===== src/rtl/ldpc_bf_decoder_pkg.sv =====
// ----------------------------------------------------------------------------
// ldpc_pkg
// Shared definitions for the bit-flipping LDPC decoder.
//   PKG_N_BITS / PKG_N_CHK : default codeword length and parity-check count
//   H_MAT                  : parity-check matrix, row c = bits touched by check c
//   state_t                : decoder FSM states
//   popcount               : ones count of a vector up to 32 bits wide
//   iter_w                 : width of an iteration counter (never zero)
// ----------------------------------------------------------------------------
package ldpc_pkg;

    localparam int PKG_N_BITS = 16;
    localparam int PKG_N_CHK  = 8;

    // Every column holds exactly two ones and no two columns share the same
    // pair of rows, so the Tanner graph has no length-4 cycles. A single hard
    // error therefore leaves exactly its own two checks unsatisfied and is the
    // only bit that can reach an unsatisfied count of 2.
    //   col : 0    1    2    3    4    5    6    7
    //   rows: 0,1  2,3  4,5  6,7  0,2  1,3  4,6  5,7
    //   col : 8    9    10   11   12   13   14   15
    //   rows: 0,3  1,2  4,7  5,6  0,4  1,5  2,6  3,7
    localparam logic [PKG_N_CHK-1:0][PKG_N_BITS-1:0] H_MAT = {
        16'h8488,   // row 7
        16'h4848,   // row 6
        16'h2884,   // row 5
        16'h1444,   // row 4
        16'h8122,   // row 3
        16'h4212,   // row 2
        16'h2221,   // row 1
        16'h1111    // row 0
    };

    typedef enum logic [1:0] {
        LOAD = 2'd0,
        SYND = 2'd1,
        CHK  = 2'd2,
        OUT  = 2'd3
    } state_t;

    function automatic int unsigned popcount(input logic [31:0] v);
        int unsigned n;
        n = 0;
        for (int i = 0; i < 32; i++) begin
            n += {31'd0, v[i]};
        end
        return n;
    endfunction

    // A MAX_ITER of 0 would otherwise give a zero-width counter.
    function automatic int iter_w(input int max_iter);
        return (max_iter > 0) ? $clog2(max_iter + 1) : 1;
    endfunction

endpackage


===== src/rtl/ldpc_bf_decoder_if.sv =====
// ----------------------------------------------------------------------------
// ldpc_bf_decoder_if
// Avalon-ST style input LLR stream and output decoded-bit stream of the
// decoder, plus the frame status side-band.
//   in_*       : codeword LLR stream (one LLR per beat)
//   out_*      : decoded bit stream, OUT_W bits per beat, with iteration count
//                and success flag held for the whole packet
//   frame_err  : one-cycle pulse when an input packet is malformed
// Modports: master = environment (LLR source / bit sink), slave = decoder.
// ----------------------------------------------------------------------------
interface ldpc_bf_decoder_if
    import ldpc_pkg::*;
#(
    parameter int LLR_W  = 6,
    parameter int OUT_W  = 2,
    parameter int ITER_W = iter_w(8)
);
    logic              in_startofpacket;
    logic              in_endofpacket;
    logic              in_valid;
    logic              in_ready;
    logic [LLR_W-1:0]  in_cw_in_data;
    logic              out_startofpacket;
    logic              out_endofpacket;
    logic              out_valid;
    logic              out_ready;
    logic [OUT_W-1:0]  out_data;
    logic [ITER_W-1:0] out_iter;
    logic              out_ok;
    logic              frame_err;

    modport master (
        output in_startofpacket, in_endofpacket, in_valid, in_cw_in_data, out_ready,
        input  in_ready, out_startofpacket, out_endofpacket, out_valid, out_data,
               out_iter, out_ok, frame_err
    );

    modport slave (
        input  in_startofpacket, in_endofpacket, in_valid, in_cw_in_data, out_ready,
        output in_ready, out_startofpacket, out_endofpacket, out_valid, out_data,
               out_iter, out_ok, frame_err
    );
endinterface


===== src/rtl/ldpc_bf_decoder_syndrome.sv =====
// ----------------------------------------------------------------------------
// ldpc_syndrome
// Purely combinational check-node stage.
//   x_i     : current hard-decision codeword
//   synd_o  : syndrome, synd_o[c] = parity of (H[c] & x_i)
//   unsat_o : per-bit count of unsatisfied checks that touch that bit
// ----------------------------------------------------------------------------
module ldpc_syndrome
    import ldpc_pkg::*;
#(
    parameter int N_BITS = PKG_N_BITS,
    parameter int N_CHK  = PKG_N_CHK,
    parameter int CNT_W  = $clog2(PKG_N_CHK + 1),
    parameter logic [N_CHK-1:0][N_BITS-1:0] H = H_MAT
) (
    input  logic [N_BITS-1:0]            x_i,
    output logic [N_CHK-1:0]             synd_o,
    output logic [N_BITS-1:0][CNT_W-1:0] unsat_o
);

    genvar gi, gj;

    generate
        for (gi = 0; gi < N_CHK; gi++) begin : g_row
            assign synd_o[gi] = ^(H[gi] & x_i);
        end

        for (gj = 0; gj < N_BITS; gj++) begin : g_col
            // Column gj of H, i.e. the set of checks bit gj participates in.
            logic [N_CHK-1:0] col;
            for (gi = 0; gi < N_CHK; gi++) begin : g_bit
                assign col[gi] = H[gi][gj];
            end
            assign unsat_o[gj] = CNT_W'(popcount(32'(synd_o & col)));
        end
    endgenerate

endmodule


===== src/rtl/ldpc_bf_decoder.sv =====
// ----------------------------------------------------------------------------
// ldpc_bf_decoder
// Hard-decision bit-flipping LDPC decoder. Loads one codeword of signed LLRs,
// keeps only their sign bits, then alternates syndrome evaluation and
// parallel bit flipping until the syndrome clears or MAX_ITER flips have been
// made, and finally streams the corrected bits out.
//   clk_clk       : clock
//   reset_reset_n : synchronous active-low reset
//   st            : stream interface (slave side), see ldpc_bf_decoder_if
// All interface outputs come straight from registers.
// ----------------------------------------------------------------------------
module ldpc_bf_decoder
    import ldpc_pkg::*;
#(
    parameter int LLR_W    = 6,
    parameter int OUT_W    = 2,
    parameter int N_BITS   = PKG_N_BITS,
    parameter int N_CHK    = PKG_N_CHK,
    parameter int MAX_ITER = 8,
    parameter int FLIP_TH  = 2,
    parameter logic [N_CHK-1:0][N_BITS-1:0] H = H_MAT
) (
    input  logic              clk_clk,
    input  logic              reset_reset_n,
    ldpc_bf_decoder_if.slave  st
);

    localparam int N_BEATS = N_BITS / OUT_W;
    localparam int IDX_W   = (N_BITS > 1) ? $clog2(N_BITS) : 1;
    localparam int BEAT_W  = (N_BEATS > 1) ? $clog2(N_BEATS) : 1;
    localparam int ITER_W  = iter_w(MAX_ITER);
    localparam int CNT_W   = $clog2(N_CHK + 1);

    localparam logic [IDX_W-1:0]  LAST_IDX  = IDX_W'(N_BITS - 1);
    localparam logic [BEAT_W-1:0] LAST_BEAT = BEAT_W'(N_BEATS - 1);
    localparam logic [ITER_W-1:0] ITER_LIM  = ITER_W'(MAX_ITER);
    localparam logic [CNT_W-1:0]  TH        = CNT_W'(FLIP_TH);

    // ------------------------------------------------------------------
    // State
    // ------------------------------------------------------------------
    state_t              state_q;
    logic                frame_open_q;
    logic [IDX_W-1:0]    idx_q;
    logic [N_BITS-1:0]   x_q;
    logic [N_CHK-1:0]    synd_q;
    logic [ITER_W-1:0]   iter_q;
    logic [BEAT_W-1:0]   beat_q;

    logic                in_ready_q;
    logic                out_valid_q;
    logic                out_sop_q;
    logic                out_eop_q;
    logic [OUT_W-1:0]    out_data_q;
    logic [ITER_W-1:0]   out_iter_q;
    logic                out_ok_q;
    logic                frame_err_q;

    // ------------------------------------------------------------------
    // Combinational helpers
    // ------------------------------------------------------------------
    logic                        in_fire_d;
    logic                        in_take_d;
    logic [IDX_W-1:0]            wr_idx_d;
    logic                        out_fire_d;
    logic [BEAT_W-1:0]           beat_d;
    logic [N_CHK-1:0]            synd_d;
    logic [N_BITS-1:0][CNT_W-1:0] unsat_d;
    logic [N_BITS-1:0]           flip_d;

    // Only the sign of each LLR is used by a hard-decision decoder.
    logic unused_llr_mag;
    assign unused_llr_mag = ^st.in_cw_in_data[LLR_W-2:0];

    always_comb begin
        in_fire_d  = st.in_valid && in_ready_q;
        // Beats outside an open frame count only if they start a new one.
        in_take_d  = in_fire_d && (st.in_startofpacket || frame_open_q);
        wr_idx_d   = st.in_startofpacket ? '0 : idx_q;
        out_fire_d = out_valid_q && st.out_ready;
        beat_d     = beat_q + 1'b1;
    end

    ldpc_syndrome #(
        .N_BITS (N_BITS),
        .N_CHK  (N_CHK),
        .CNT_W  (CNT_W),
        .H      (H)
    ) u_synd (
        .x_i     (x_q),
        .synd_o  (synd_d),
        .unsat_o (unsat_d)
    );

    // x_q does not change between SYND and CHK, so the live unsatisfied
    // counts in CHK belong to the syndrome registered in SYND.
    genvar gi;
    generate
        for (gi = 0; gi < N_BITS; gi++) begin : g_flip
            assign flip_d[gi] = (unsat_d[gi] >= TH);
        end
    endgenerate

    // ------------------------------------------------------------------
    // FSM with registered outputs
    // ------------------------------------------------------------------
    always_ff @(posedge clk_clk) begin
        if (!reset_reset_n) begin
            state_q      <= LOAD;
            frame_open_q <= 1'b0;
            idx_q        <= '0;
            x_q          <= '0;
            synd_q       <= '0;
            iter_q       <= '0;
            beat_q       <= '0;
            in_ready_q   <= 1'b0;
            out_valid_q  <= 1'b0;
            out_sop_q    <= 1'b0;
            out_eop_q    <= 1'b0;
            out_data_q   <= '0;
            out_iter_q   <= '0;
            out_ok_q     <= 1'b0;
            frame_err_q  <= 1'b0;
        end else begin
            frame_err_q <= 1'b0;
            case (state_q)
                LOAD: begin
                    in_ready_q <= 1'b1;
                    if (in_take_d) begin
                        x_q[wr_idx_d] <= st.in_cw_in_data[LLR_W-1];
                        if (st.in_endofpacket && (wr_idx_d == LAST_IDX)) begin
                            state_q      <= SYND;
                            in_ready_q   <= 1'b0;
                            frame_open_q <= 1'b0;
                        end else if (st.in_endofpacket || (wr_idx_d == LAST_IDX)) begin
                            // Short packet, or full length without eop.
                            frame_err_q  <= 1'b1;
                            frame_open_q <= 1'b0;
                        end else begin
                            frame_open_q <= 1'b1;
                            idx_q        <= wr_idx_d + 1'b1;
                        end
                    end
                end

                SYND: begin
                    synd_q  <= synd_d;
                    state_q <= CHK;
                end

                CHK: begin
                    if ((synd_q == '0) || (iter_q == ITER_LIM)) begin
                        state_q     <= OUT;
                        out_valid_q <= 1'b1;
                        out_sop_q   <= 1'b1;
                        out_eop_q   <= (N_BEATS == 1);
                        beat_q      <= '0;
                        out_data_q  <= x_q[OUT_W-1:0];
                        out_iter_q  <= iter_q;
                        out_ok_q    <= (synd_q == '0);
                    end else begin
                        x_q     <= x_q ^ flip_d;
                        iter_q  <= iter_q + 1'b1;
                        state_q <= SYND;
                    end
                end

                OUT: begin
                    if (out_fire_d) begin
                        if (beat_q == LAST_BEAT) begin
                            state_q     <= LOAD;
                            in_ready_q  <= 1'b1;
                            out_valid_q <= 1'b0;
                            out_sop_q   <= 1'b0;
                            out_eop_q   <= 1'b0;
                            iter_q      <= '0;
                        end else begin
                            beat_q     <= beat_d;
                            out_data_q <= x_q[int'(beat_d)*OUT_W +: OUT_W];
                            out_sop_q  <= 1'b0;
                            out_eop_q  <= (beat_d == LAST_BEAT);
                        end
                    end
                end

                default: state_q <= LOAD;
            endcase
        end
    end

    assign st.in_ready          = in_ready_q;
    assign st.out_valid         = out_valid_q;
    assign st.out_startofpacket = out_sop_q;
    assign st.out_endofpacket   = out_eop_q;
    assign st.out_data          = out_data_q;
    assign st.out_iter          = out_iter_q;
    assign st.out_ok            = out_ok_q;
    assign st.frame_err         = frame_err_q;

endmodule


===== src/flat_wrapper.sv =====
// flat-port wrapper written by rule: the top's interface ports become plain ports
module ldpc_bf_decoder_flat import ldpc_pkg::*;
#(
    parameter int LLR_W    = 6,
    parameter int OUT_W    = 2,
    parameter int N_BITS   = PKG_N_BITS,
    parameter int N_CHK    = PKG_N_CHK,
    parameter int MAX_ITER = 8,
    parameter int FLIP_TH  = 2,
    parameter logic [N_CHK-1:0][N_BITS-1:0] H = H_MAT
)
  (clk_clk, reset_reset_n, st_in_startofpacket, st_in_endofpacket, st_in_valid, st_in_cw_in_data, st_out_ready, st_in_ready, st_out_startofpacket, st_out_endofpacket, st_out_valid, st_out_data, st_out_iter, st_out_ok, st_frame_err);
  ldpc_bf_decoder_if #(.LLR_W(LLR_W), .OUT_W(OUT_W), .ITER_W(4)) st_i ();
  input  logic clk_clk;
  input  logic reset_reset_n;
  input wire logic [$bits(st_i.in_startofpacket)-1:0] st_in_startofpacket;
  input wire logic [$bits(st_i.in_endofpacket)-1:0] st_in_endofpacket;
  input wire logic [$bits(st_i.in_valid)-1:0] st_in_valid;
  input wire logic [$bits(st_i.in_cw_in_data)-1:0] st_in_cw_in_data;
  input wire logic [$bits(st_i.out_ready)-1:0] st_out_ready;
  output wire logic [$bits(st_i.in_ready)-1:0] st_in_ready;
  output wire logic [$bits(st_i.out_startofpacket)-1:0] st_out_startofpacket;
  output wire logic [$bits(st_i.out_endofpacket)-1:0] st_out_endofpacket;
  output wire logic [$bits(st_i.out_valid)-1:0] st_out_valid;
  output wire logic [$bits(st_i.out_data)-1:0] st_out_data;
  output wire logic [$bits(st_i.out_iter)-1:0] st_out_iter;
  output wire logic [$bits(st_i.out_ok)-1:0] st_out_ok;
  output wire logic [$bits(st_i.frame_err)-1:0] st_frame_err;
  assign st_i.in_startofpacket = st_in_startofpacket;
  assign st_i.in_endofpacket = st_in_endofpacket;
  assign st_i.in_valid = st_in_valid;
  assign st_i.in_cw_in_data = st_in_cw_in_data;
  assign st_i.out_ready = st_out_ready;
  assign st_in_ready = st_i.in_ready;
  assign st_out_startofpacket = st_i.out_startofpacket;
  assign st_out_endofpacket = st_i.out_endofpacket;
  assign st_out_valid = st_i.out_valid;
  assign st_out_data = st_i.out_data;
  assign st_out_iter = st_i.out_iter;
  assign st_out_ok = st_i.out_ok;
  assign st_frame_err = st_i.frame_err;
  ldpc_bf_decoder #(.LLR_W(LLR_W), .OUT_W(OUT_W), .N_BITS(N_BITS), .N_CHK(N_CHK), .MAX_ITER(MAX_ITER), .FLIP_TH(FLIP_TH), .H(H)) u_core (.clk_clk(clk_clk), .reset_reset_n(reset_reset_n), .st(st_i));
endmodule

===== config.mk =====
export PLATFORM = ihp-sg13g2
export DESIGN_NAME = ldpc_bf_decoder_flat
export DESIGN_NICKNAME = d
export VERILOG_FILES = /design/src/rtl/ldpc_bf_decoder_pkg.sv /design/src/rtl/ldpc_bf_decoder_if.sv /design/src/rtl/ldpc_bf_decoder_syndrome.sv /design/src/rtl/ldpc_bf_decoder.sv /design/src/flat_wrapper.sv
export SDC_FILE = /design/constraint.sdc
export NUM_CORES = 1
export LEC_CHECK = 0
export ABC_AREA = 1
export BUFFER_PORTS_ARGS = -buffer_cell sg13g2_buf_2
export CAP_MARGIN = 20
export CORE_AREA = 24 24 156 159
export DETAILED_ROUTE_END_ITERATION = 8
export DIE_AREA = 0 0 180 183
export PLACE_DENSITY = 0.62
export SYNTH_ARGS = -nofsm -noshare
export SYNTH_HDL_FRONTEND = slang
export SYNTH_HIERARCHICAL = 1
export SYNTH_SLANG_ARGS = --single-unit

===== constraint.sdc =====
create_clock -name clk_clk -period 1.2 [get_ports clk_clk]
set_input_delay 0.24 -clock clk_clk [delete_from_list [all_inputs] [get_ports clk_clk]]
set_output_delay 0.24 -clock clk_clk [all_outputs]
set_load 0.02 [all_outputs]

**After elaboration in Yosys (flattened, before gate mapping)**

Cells that the tools add are included.

- Register bits: 50
- Bits in latches: 0
- RAM bits: 0
- Bits in read-only memories: 0
- Output and inout port bits: 12
- Word-level logic and storage cells: 148
- Memories kept: 0

- Add/sub/neg operators: 19
- Multiply operators: 0
- Div/mod/pow operators: 0
- Magnitude comparators: 18
- Eq/ne operators: 14
- Shifts and indexed selects: 1
- Multiplexer cells: 43
- Bitwise gates (word level): 6
- Reductions and logical operators: 32

Operators with widths:

| operator | number |
|---|---|
| 16-bit XOR reduction | 8 |
| 1-bit by 1-bit adder with 2-bit output | 16 |
| 2-bit greater-or-equal comparator (second input constant) | 16 |
| 16-bit 2-to-1 mux | 2 |
| 16-bit case mux with 2 select lines | 1 |
| 4-bit AND reduction | 5 |
| 16-bit bitwise mux | 1 |
| 2-bit 2-to-1 mux | 8 |
| 4-bit 2-to-1 mux | 4 |
| 16-bit by 5-bit indexed part select with 2-bit output | 1 |
| 16-bit bitwise XOR | 1 |
| 1-bit 2-to-1 mux | 15 |
| 2-bit by 1-bit inequality test with 1-bit output (second input constant) | 5 |
| 3-bit 2-to-1 mux | 3 |
| 3-bit AND reduction | 3 |
| 4-bit by 1-bit adder with 4-bit output (second input constant) | 2 |
| 4-bit equality test (second input constant) | 2 |
| 8-bit zero test | 1 |
| 1-bit case mux with 2 select lines | 4 |
| 2-bit case mux with 4 select lines | 1 |
| 4-bit case mux with 2 select lines | 1 |
| 3-bit equality test (second input constant) | 2 |
| 3-bit case mux with 2 select lines | 1 |
| 2-bit nonzero test | 3 |
| other kinds (14) | 27 |

**Depth between registers and ports, before layout**

Gate-level depths: netlist of the first run.

- Depth after elaboration: 8
- Mapped depth: 12
- Depth with buffers taken out: 11

**Modules after synthesis**

The synthesis of the first run kept the hierarchy.

Modules (own cells, without submodules):

| module | times used | cells an instance | area each (µm²) | seq. area each (µm²) |
|---|---|---|---|---|
| ldpc_bf_decoder | 1 | 514 | 6194.4 | 2449.4 |
| ldpc_syndrome | 1 | 158 | 1437.0 | 0.0 |

**Worst setup path before layout of the first run**

Ideal clock, no wire load.

- Path type: register to register
- Start: register u_core.x_q[2]
- End: register u_core.x_q[7]
- Library setup time: 120 ps
- Arrival time: 1111 ps
- Path slack: -31 ps
- Stages on the path, launching flop included: 10
- Clock period less this slack: 1231 ps
- Cells stage by stage: dfrbpq_1 -> xnor2_1 -> xnor2_1 -> nor2_1 -> nor3_1 -> a21oi_1 -> a21oi_1 -> nand3_1 -> nand2_1 -> nor2_1

RTL lines:

| what | line | text |
|---|---|---|
| start: declaration | ldpc_bf_decoder.sv:45 | `logic [N_BITS-1:0] x_q;` |
| start signal: indexed assignment | ldpc_bf_decoder.sv:130 | `x_q[wr_idx_d] <= st.in_cw_in_data[LLR_W-1];` |
| start signal: assignment | ldpc_bf_decoder.sv:162 | `x_q <= x_q ^ flip_d;` |

==> reports/qor.yml, run 1 <==
status:
  status: "finished, violations left"
  violations: "negative setup slack"
floorplanning:
  chipHeight_um: 183
  start_util_pct: 41.70
  die-width_um: 180
  core_um2: 17460
  n_tap_cell: 0
  die-area_um2: 32940
  io_pins: 24
  placementRows: 35
cts:
  path_clk_slew_ps: 60
  hold_buffers: 0
  clock-sinks: 50
  cts-root-buf: "buf_4"
  cts_made_buffers: 9
  cts.path.max_buffers: 2
  clk_latency_ps: 240
  cts_tree: "done"
  htree_levels: 3
cells_and_area:
  fill_cells: 1089
  diodes: 0
  multi_input_area_um2: 4322
  area_growth_pct: 26.96
  layout_commonest_cell: "nand2_1"
  fin_nets: 828
  drive_above_1_share_pct: 22.44
  final_cell_mix: "nand2_1 (108), buf_1 (102), nor2_1 (81)"
  register_area_um2: 2480
global_route:
  grt_use_total_pct: 6.229
  grt_pass1_wl_um: 24400
  overflow: 0
  grt_pass1_vias: 4077
  grt_max_degree: 9
  grt_antenna_before_repair: 0
power_and_ir_drop:
  leakage_uw: 0.5412
  finalPower_uw: 3912
  peakVddDrop_mv: 7.441
  power_density_nw_per_um2: 423.0
critical_path:
  r2r_setup_slack_ps: -40
  reg2reg_to: "u_core/x_q[9]$_SDFFE_PN0P_"
  start_kind: "flip-flop"
  crit_start: "u_core/x_q[14]$_SDFFE_PN0P_"
  criticalPathCategory: "reg -> reg"
  end_kind: "flip-flop"
  reg2reg_depth: 11
  rr_startpoint: "u_core/x_q[14]$_SDFFE_PN0P_"
  path_max_fanout: 4
  critical_path_arrival_ps: 1360
  cp_data_required_time_ps: 1320
  crit_path_end: "u_core/x_q[9]$_SDFFE_PN0P_"
drt:
  drt_iter0_markers: 211
  drt-pass1-iter-count: 4
  num_vias: 4187
  wl_per_cell_um: 18.63
  drtAntennaViolNets: 0
  drc: 0
  viasPerCell: 5.106
  routed_wl_um: 15280
sta:
  finalCriticalPeriod_ps: 1240
  rsz0062_at_grt: "true"
  clock.fmax_mhz: 806.2
  drv_fanout: 0
  fin_crit_sh_pct: 103.4
  setup_viol: 10
  relSlewSlack_pct: 86.04
  finalHoldViolations: 0
  finClkSkew_ps: 10.65
  worst_pin_slew_ps: 350.1
  final.setup.worst_slack_ps: -40.41
  slew_violations: 0
synth:
  synthesis.area_um2: 7283
  postSynthCellCount: 624
  syn_avg_cell_area_um2: 11.67
  yosys_warnings: 5
flow_run:
  cap_violations: 0
place:
  pre_cts_ws_ps: -64.55
  hpwlAfterDp_um: 11520
  io_buffer_count: 18
  gp_congestion: 0.4635
worst_hold_path:
  hold_class: "in -> reg"
critical path, cell delays in order, from the launching register on:
cell	delay, ps
dfrbpq_2	210
xnor2_1	160
xnor2_1	140
buf_4	140
nor2_2	40
nor2_2	70
nand2_2	60
a21oi_2	80
a21oi_2	70
nand3_1	40
nand2_1	60
nor2_1	60
metal layers:
| layer | vias up | routed length [µm] | global-route usage (%) |
|---|---|---|---|
| Metal5 | - | 0 | 0 |
| Metal4 | 0 | 652 | 0.08163 |
| Metal3 | 89 | 6196 | 9.257 |
| Metal2 | 1803 | 8430 | 16.46 |
| Metal1 | 2295 | - | - |
registers in the layout, indices dropped and copies added, names as in the netlist:
signal	cells
u_core/iter_q	4
u_core/st.out_startofpacket	1
u_core/st.out_data	2
u_core/st.out_valid	1
u_core/synd_q	8
u_core/st.in_ready	1
u_core/idx_q	4
u_core/st.out_iter	4
u_core/state_q	2
u_core/st.frame_err	1
u_core/x_q	16
u_core/st.out_endofpacket	1
u_core/beat_q	3
u_core/st.out_ok	1
u_core/frame_open_q	1
repair_timing:
action                                  CTS  global route
gates cloned                              0             0
pin swaps                                28            58
setup buffers                            42            10
resized for setup                        25            78
endpoints found under the setup margin   15            25
layout make-up:
class	instances	share of cell area, %
timing repair buffer	150	13.99
multi-input combinational	456	46.74
clock buffer	9	1.413
tie	82	6.436
sequential	50	26.82
inverter	67	4.239
clock inverter	6	0.3532
power breakdown:
part | switching [µW] | internal (µW)
Combinational | 474 | 312
Clock | 415 | 293
Sequential | 48.1 | 2370
per-stage QoR:
step / cell area (µm²) / hold slack, ps / cells / setup TNS [ps] / utilization, %
after floorplan: 7864 / 283.3 / 704 / 0 / -
after global placement: 8390 / 278.9 / 763 / -102.6 / 48.04
after detailed placement: 8390 / 287.3 / 763 / -435.7 / 48.04
after CTS: 8925 / 188.7 / 819 / -18.05 / 51.11
after global routing: 9246 / 188.8 / 820 / -1731 / 52.95
final: 9246 / 204.2 / 820 / -185.6 / 52.95
how the worst min path moves through the flow:
stage,startpoint,end,slack [ps],cells past startpoint
6_report,st_in_endofpacket,u_core/st.frame_err$_SDFF_PP0_,200,3
5_1_grt,st_in_endofpacket,u_core/st.frame_err$_SDFF_PP0_,190,3
4_1_cts,st_in_endofpacket,u_core/st.frame_err$_SDFF_PP0_,190,3
3_5_place_dp,u_core/st.out_iter[3]$_SDFFE_PN0P_,u_core/st.out_iter[3]$_SDFFE_PN0P_,290,2
3_3_place_gp,u_core/st.out_iter[3]$_SDFFE_PN0P_,u_core/st.out_iter[3]$_SDFFE_PN0P_,280,2
2_1_floorplan,u_core/frame_open_q$_SDFFE_PN0P_,u_core/frame_open_q$_SDFFE_PN0P_,280,2
Power figures use the tool's default switching activity.
==> inputs of run 2 (changes only) <==
Settings changed: PLACE_DENSITY 0.62 to 0.59.
Clock period 1.2 ns to 1.25 ns, I/O delays scaled along.
==> run 2 against run 1 <==
- the run now ends clean
- combinational power fell by 13%
- clock power down 2%
- sequential share of layout area is 1.0 points higher
- count of clock-buffer cells in the layout unchanged
- non-clock buffer count shrank 29
- critical path depth rose by 1
- die area unchanged
- largest cell class unchanged
==> reports/qor.yml, run 2 (synthesis gave the netlist of run 1 again) <==
status:
  status: "complete, no violations"
global_route:
  grtUsagemetal3_pct: 9.133
  grt_pass1_vias: 3819
  overflow: 0
  grt_busiest_layer: "Metal2"
  grt_use_total_pct: 5.754
  grt_max_degree: 9
  grt_pass1_wl_um: 22510
  grt_use_metal2_pct: 14.52
  grt_antenna_before_repair: 0
  use_metal4_pct: 0
cells_and_area:
  final_cell_mix: "nand2_1 (114), nor2_1 (89), buf_1 (80)"
  reg_top3: "u_core/x_q x16, u_core/synd_q x8"
  max_flop_register: "u_core/x_q"
  fill_cells: 1141
  area_growth_pct: 22.10
  largest_reg_flops: 16
  drive_above_1_share_pct: 19.97
  diodes: 0
  fin_nets: 799
  layout_commonest_cell: "nand2_1"
  post-route-util_pct: 50.92
floorplanning:
  chipHeight_um: 183
  die-width_um: 180
  placementRows: 35
  die-area_um2: 32940
  start_util_pct: 41.70
  core_um2: 17460
  io_pins: 24
  n_tap_cell: 0
critical_path:
  criticalPathCategory: "reg -> reg"
  critical_path_arrival_ps: 1360
  cp_data_required_time_ps: 1380
  path_max_fanout: 3
  r2r_setup_slack_ps: 20
  end_kind: "flip-flop"
  start_kind: "flip-flop"
sta:
  setup_viol: 0
  relSlewSlack_pct: 87.49
  fin_crit_sh_pct: 98.20
  rsz0062_at_grt: "true"
  slew_violations: 0
  finalSetupTns_ps: 0
  drv_fanout: 0
  final.setup.worst_slack_ps: 22.55
  worst_pin_slew_ps: 313.6
  finalCriticalPeriod_ps: 1227
  clock.fmax_mhz: 814.7
  finalHoldViolations: 0
  finClkSkew_ps: 12.04
  whs_ps: 230.5
drt:
  drc: 0
  routed_wl_um: 14520
  drt-metal2-wl_um: 7859
  drtAntennaViolNets: 0
  wl_per_cell_um: 18.35
  wl_metal4_um: 585
  drt-pass1-iter-count: 4
  num_vias: 4040
  drt_iter0_markers: 201
  wl_metal3_um: 6072
  viasPerCell: 5.107
power_and_ir_drop:
  peakVddDrop_mv: 6.557
  power_density_nw_per_um2: 415.1
  leakage_uw: 0.5485
place:
  pre_cts_ws_ps: -53.83
  gp_congestion: 0.4632
  io_buffer_count: 18
  hpwlAfterDp_um: 11280
cts:
  clock-sinks: 50
  cts_made_buffers: 9
  cts_tree: "done"
  path_clk_slew_ps: 60
  htree_levels: 3
  cts.path.max_buffers: 2
  clk_latency_ps: 240
  cts-root-buf: "buf_4"
flow_run:
  cap_violations: 0
worst_hold_path:
  hold_class: "in -> reg"
run 2: cell types whose count changed in the layout (fill, tap and decap cells not counted), moves of 4 or more:
cell / delta
nor2_1: +8
buf_1: -22
nand2_1: +6
nand2_2: -6
nor2_2: -8
buf_8: -4
run 2: power by group:
group	internal (µW)	total (µW)	switching, µW
sequential	2270	2320	44.1
clock	281	691	409
combinational	258	684	425
run 2: per-stage QoR:
| stage | total power (µW) | cell area, µm² | std cells |
|---|---|---|---|
| final | 3692 | 8892 | 791 |
| after global routing | 3869 | 8892 | 791 |
| after CTS | 3666 | 8482 | 772 |
| after detailed placement | 2961 | 8254 | 752 |
| after global placement | 2947 | 8254 | 752 |
| after floorplan | 2787 | 7864 | 704 |
run 2: repair_timing:
item / 4_1_cts / 5_1_grt
hold buffers: 0 / 0
setup endpoints to repair: 13 / 18
cloned: 0 / 0
resized for setup: 7 / 74
endpoints found under the hold margin: 0 / 0
setup buffers: 5 / 19
pin swaps: 5 / 54
run 2: metal layers:
metal	vias up	share of wire (%)
Metal5	-	0
Metal4	0	4.0
Metal3	86	42
Metal2	1733	54
Metal1	2221	-
run 2: cell type report:
| class | count | area, µm² | area share [%] |
|---|---|---|---|
| Inverter | 67 | 388.3 | 4.366 |
| Tie cell | 82 | 595.1 | 6.693 |
| Timing Repair Buffer | 121 | 1007 | 11.32 |
| Multi-Input combinational cell | 456 | 4260 | 47.91 |
| Clock buffer | 9 | 130.6 | 1.469 |
| Sequential cell | 50 | 2478 | 27.87 |
| Clock inverter | 6 | 32.66 | 0.3673 |
run 2: worst paths after layout:
| path | from | end | cells past startpoint |
|---|---|---|---|
| max reg2reg | u_core/x_q[4]$_SDFFE_PN0P_ | u_core/x_q[12]$_SDFFE_PN0P_ | 12 |
| max | u_core/x_q[4]$_SDFFE_PN0P_ | u_core/x_q[12]$_SDFFE_PN0P_ | 12 |
| min | st_in_endofpacket | u_core/st.frame_err$_SDFF_PP0_ | 3 |
| min reg2reg | u_core/st.out_iter[3]$_SDFFE_PN0P_ | u_core/st.out_iter[3]$_SDFFE_PN0P_ | 2 |
run 2: critical path, cell delays in order, from the launching register on:
cell      delay [ps]
dfrbpq_2         220
buf_8             80
xnor2_1          110
xnor2_1          160
buf_2            130
nor2_2            40
inv_2             30
nand2_2           40
a21oi_2           70
a21oi_2           70
nand3_1           40
nand2_1           60
nor2_2            60
==> inputs of run 3 (changes only) <==
Settings changed: CORE_AREA 24 24 156 159 to 18 18 150 153, DIE_AREA 0 0 180 183 to 0 0 168 171.
==> run 3 against run 2 <==
- utilization up 0.39 points
- cell count increased by 0.63%
- sequential cell count did not move
- die area fell by 13%
- worst hold slack got worse by 12 ps
- clock power barely moved
- clock skew down 0.79 ps
- count of clock-buffer cells in the layout stayed put
- setup slack worse by 17 ps
- sequential share of layout area down 0.093 points
- largest power group unchanged
- highest routed layer unchanged
==> reports/qor.yml, run 3 (synthesis gave the netlist of run 1 again) <==
power_and_ir_drop:
  p_switching_uw: 883.8
  combinationalPowerShare_pct: 18.7
  seqPwrFrac_pct: 62.7
  p_int_uw: 2816
  peakVddDrop_mv: 7.369
  leakage_uw: 0.5551
  power_density_nw_per_um2: 414.5
  switching_share_pct: 23.88
  clkPwrFrac_pct: 18.6
sta:
  finalCriticalPeriod_ps: 1244
  drv_fanout: 0
  setup_viol: 0
  rsz0062_at_grt: "true"
  fin_crit_sh_pct: 99.53
  slew_violations: 0
  clock.fmax_mhz: 803.8
  worst_pin_slew_ps: 304.2
  finalHoldViolations: 0
  finClkSkew_ps: 11.25
  finalSetupTns_ps: 0
  relSlewSlack_pct: 87.87
floorplanning:
  die-area_um2: 28730
  start_util_pct: 41.86
  placementRows: 35
  io_pins: 24
  die-width_um: 168
  chipHeight_um: 171
  n_tap_cell: 0
  core_um2: 17400
cells_and_area:
  largest_reg_flops: 16
  final_cell_mix: "nand2_1 (115), nor2_1 (87), buf_1 (84)"
  final_cells: 796
  fin_nets: 804
  area_growth_pct: 22.60
  diodes: 0
  reg_top3: "u_core/x_q x16, u_core/synd_q x8"
  max_flop_register: "u_core/x_q"
  drive_above_1_share_pct: 20.35
  layout_commonest_cell: "nand2_1"
worst_hold_path:
  hold_class: "in -> reg"
critical_path:
  critPathSlowestCell: "dfrbpq_2"
  critical_path_arrival_ps: 1380
  end_kind: "flip-flop"
  r2r_setup_slack_ps: 6
  cp_data_required_time_ps: 1380
  critical-path-max-stage-delay_ps: 240
  start_kind: "flip-flop"
  path_buf_inv: 1
  cp_top_family: "simple AND/OR/NAND/NOR gates"
  criticalPathCategory: "reg -> reg"
  path_max_fanout: 5
  worstPathCellList: "xnor2_1, xnor2_1, buf_2, nor2_1, nor2_2, nand2_1, a21oi_2, a21oi_1, nand3_1, nand2_1, nor2_1"
drt:
  drtAntennaViolNets: 0
  routed_wl_um: 14610
  wl_per_cell_um: 18.35
  drt-pass1-iter-count: 4
  drt_iter0_markers: 175
  drc: 0
  viasPerCell: 5.063
  num_vias: 4030
place:
  dp.cells: 761
  gp_congestion: 0.4355
  hpwlAfterDp_um: 11470
  io_buffer_count: 18
cts:
  cts_made_buffers: 9
  htree_levels: 3
  cts_tree: "done"
  hold_buffers: 0
  clk_latency_ps: 250
  cts.path.max_buffers: 2
  clock-sinks: 50
  path_clk_slew_ps: 60
  cts-root-buf: "buf_4"
global_route:
  grt_antenna_before_repair: 0
  grt_pass1_wl_um: 23540
  overflow: 0
  grt_use_total_pct: 7.087
  grt_max_degree: 9
  grt_pass1_vias: 4090
status:
  status: "complete, no violations"
flow_run:
  cap_violations: 0
[run 3: worst paths after layout]
| check | end | start | cells past startpoint |
|---|---|---|---|
| worst max-delay path | u_core/x_q[14]$_SDFFE_PN0P_ | u_core/x_q[3]$_SDFFE_PN0P_ | 11 |
| worst min-delay path | u_core/st.frame_err$_SDFF_PP0_ | st_in_endofpacket | 3 |
| worst max register to register | u_core/x_q[14]$_SDFFE_PN0P_ | u_core/x_q[3]$_SDFFE_PN0P_ | 11 |
| worst min register to register | u_core/st.out_iter[3]$_SDFFE_PN0P_ | u_core/st.out_iter[3]$_SDFFE_PN0P_ | 2 |
[run 3: power by group through the flow]
stage	sequential (µW)	combinational (µW)	clock (µW)
after floorplan	2360	429	0
after global placement	2350	607	0
after detailed placement	2350	619	0
after CTS	2310	630	724
after global routing	2320	776	789
final	2320	692	690
[run 3: through the flow]
stage / utilization (%) / total power [µW] / hold slack (ps) / setup WS (ps) / area (µm²)
4_1_cts: 49.10 / 3668 / 201.2 / 0.5193 / 8544
6_report: 51.31 / 3701 / 218.9 / 5.876 / 8929
5_1_grt: 51.31 / 3887 / 214.6 / -84.47 / 8929
3_3_place_gp: 47.74 / 2953 / 279.0 / -48.60 / 8306
2_1_floorplan: - / 2787 / 283.3 / 112.6 / 7864
3_5_place_dp: 47.78 / 2967 / 285.0 / -46.85 / 8314
[run 3: worst reg2reg max path: cells and delay by family, from the launching register on]
kind | cells | stage delay (ps)
AO/OA/AOI/OAI | 2 | 140
buffers and inverters | 1 | 120
AND/OR/NAND/NOR | 6 | 340
flip-flops | 1 | 240
XOR/XNOR | 2 | 280
[run 3: what timing repair did]
| item | 4_1_cts | 5_1_grt |
|---|---|---|
| endpoints found under the hold margin | 0 | 0 |
| setup buffers | 7 | 13 |
| gates resized for setup | 8 | 76 |
| setup endpoints to repair | 10 | 19 |
| pin swaps | 8 | 51 |
[run 3: per-layer routing]
layer   part of all wire (%)  track usage [%]  wire, µm  vias up
Metal4                   2.5           0.1627       361        0
Metal5                     0                0         0        -
Metal2                    56            18.30      8140     1743
Metal3                    42            10.88      6105       52
Metal1                     -                -         -     2235
[run 3: final cells by class]
class                      count  area [µm²]
clock buffer                   9       130.6
multi-input combinational    456        4280
sequential                    50        2480
inverter                      67       384.7
tie                           82       595.1
timing repair buffer         126        1025
clock inverter                 6       32.66
fill                        1074        8471
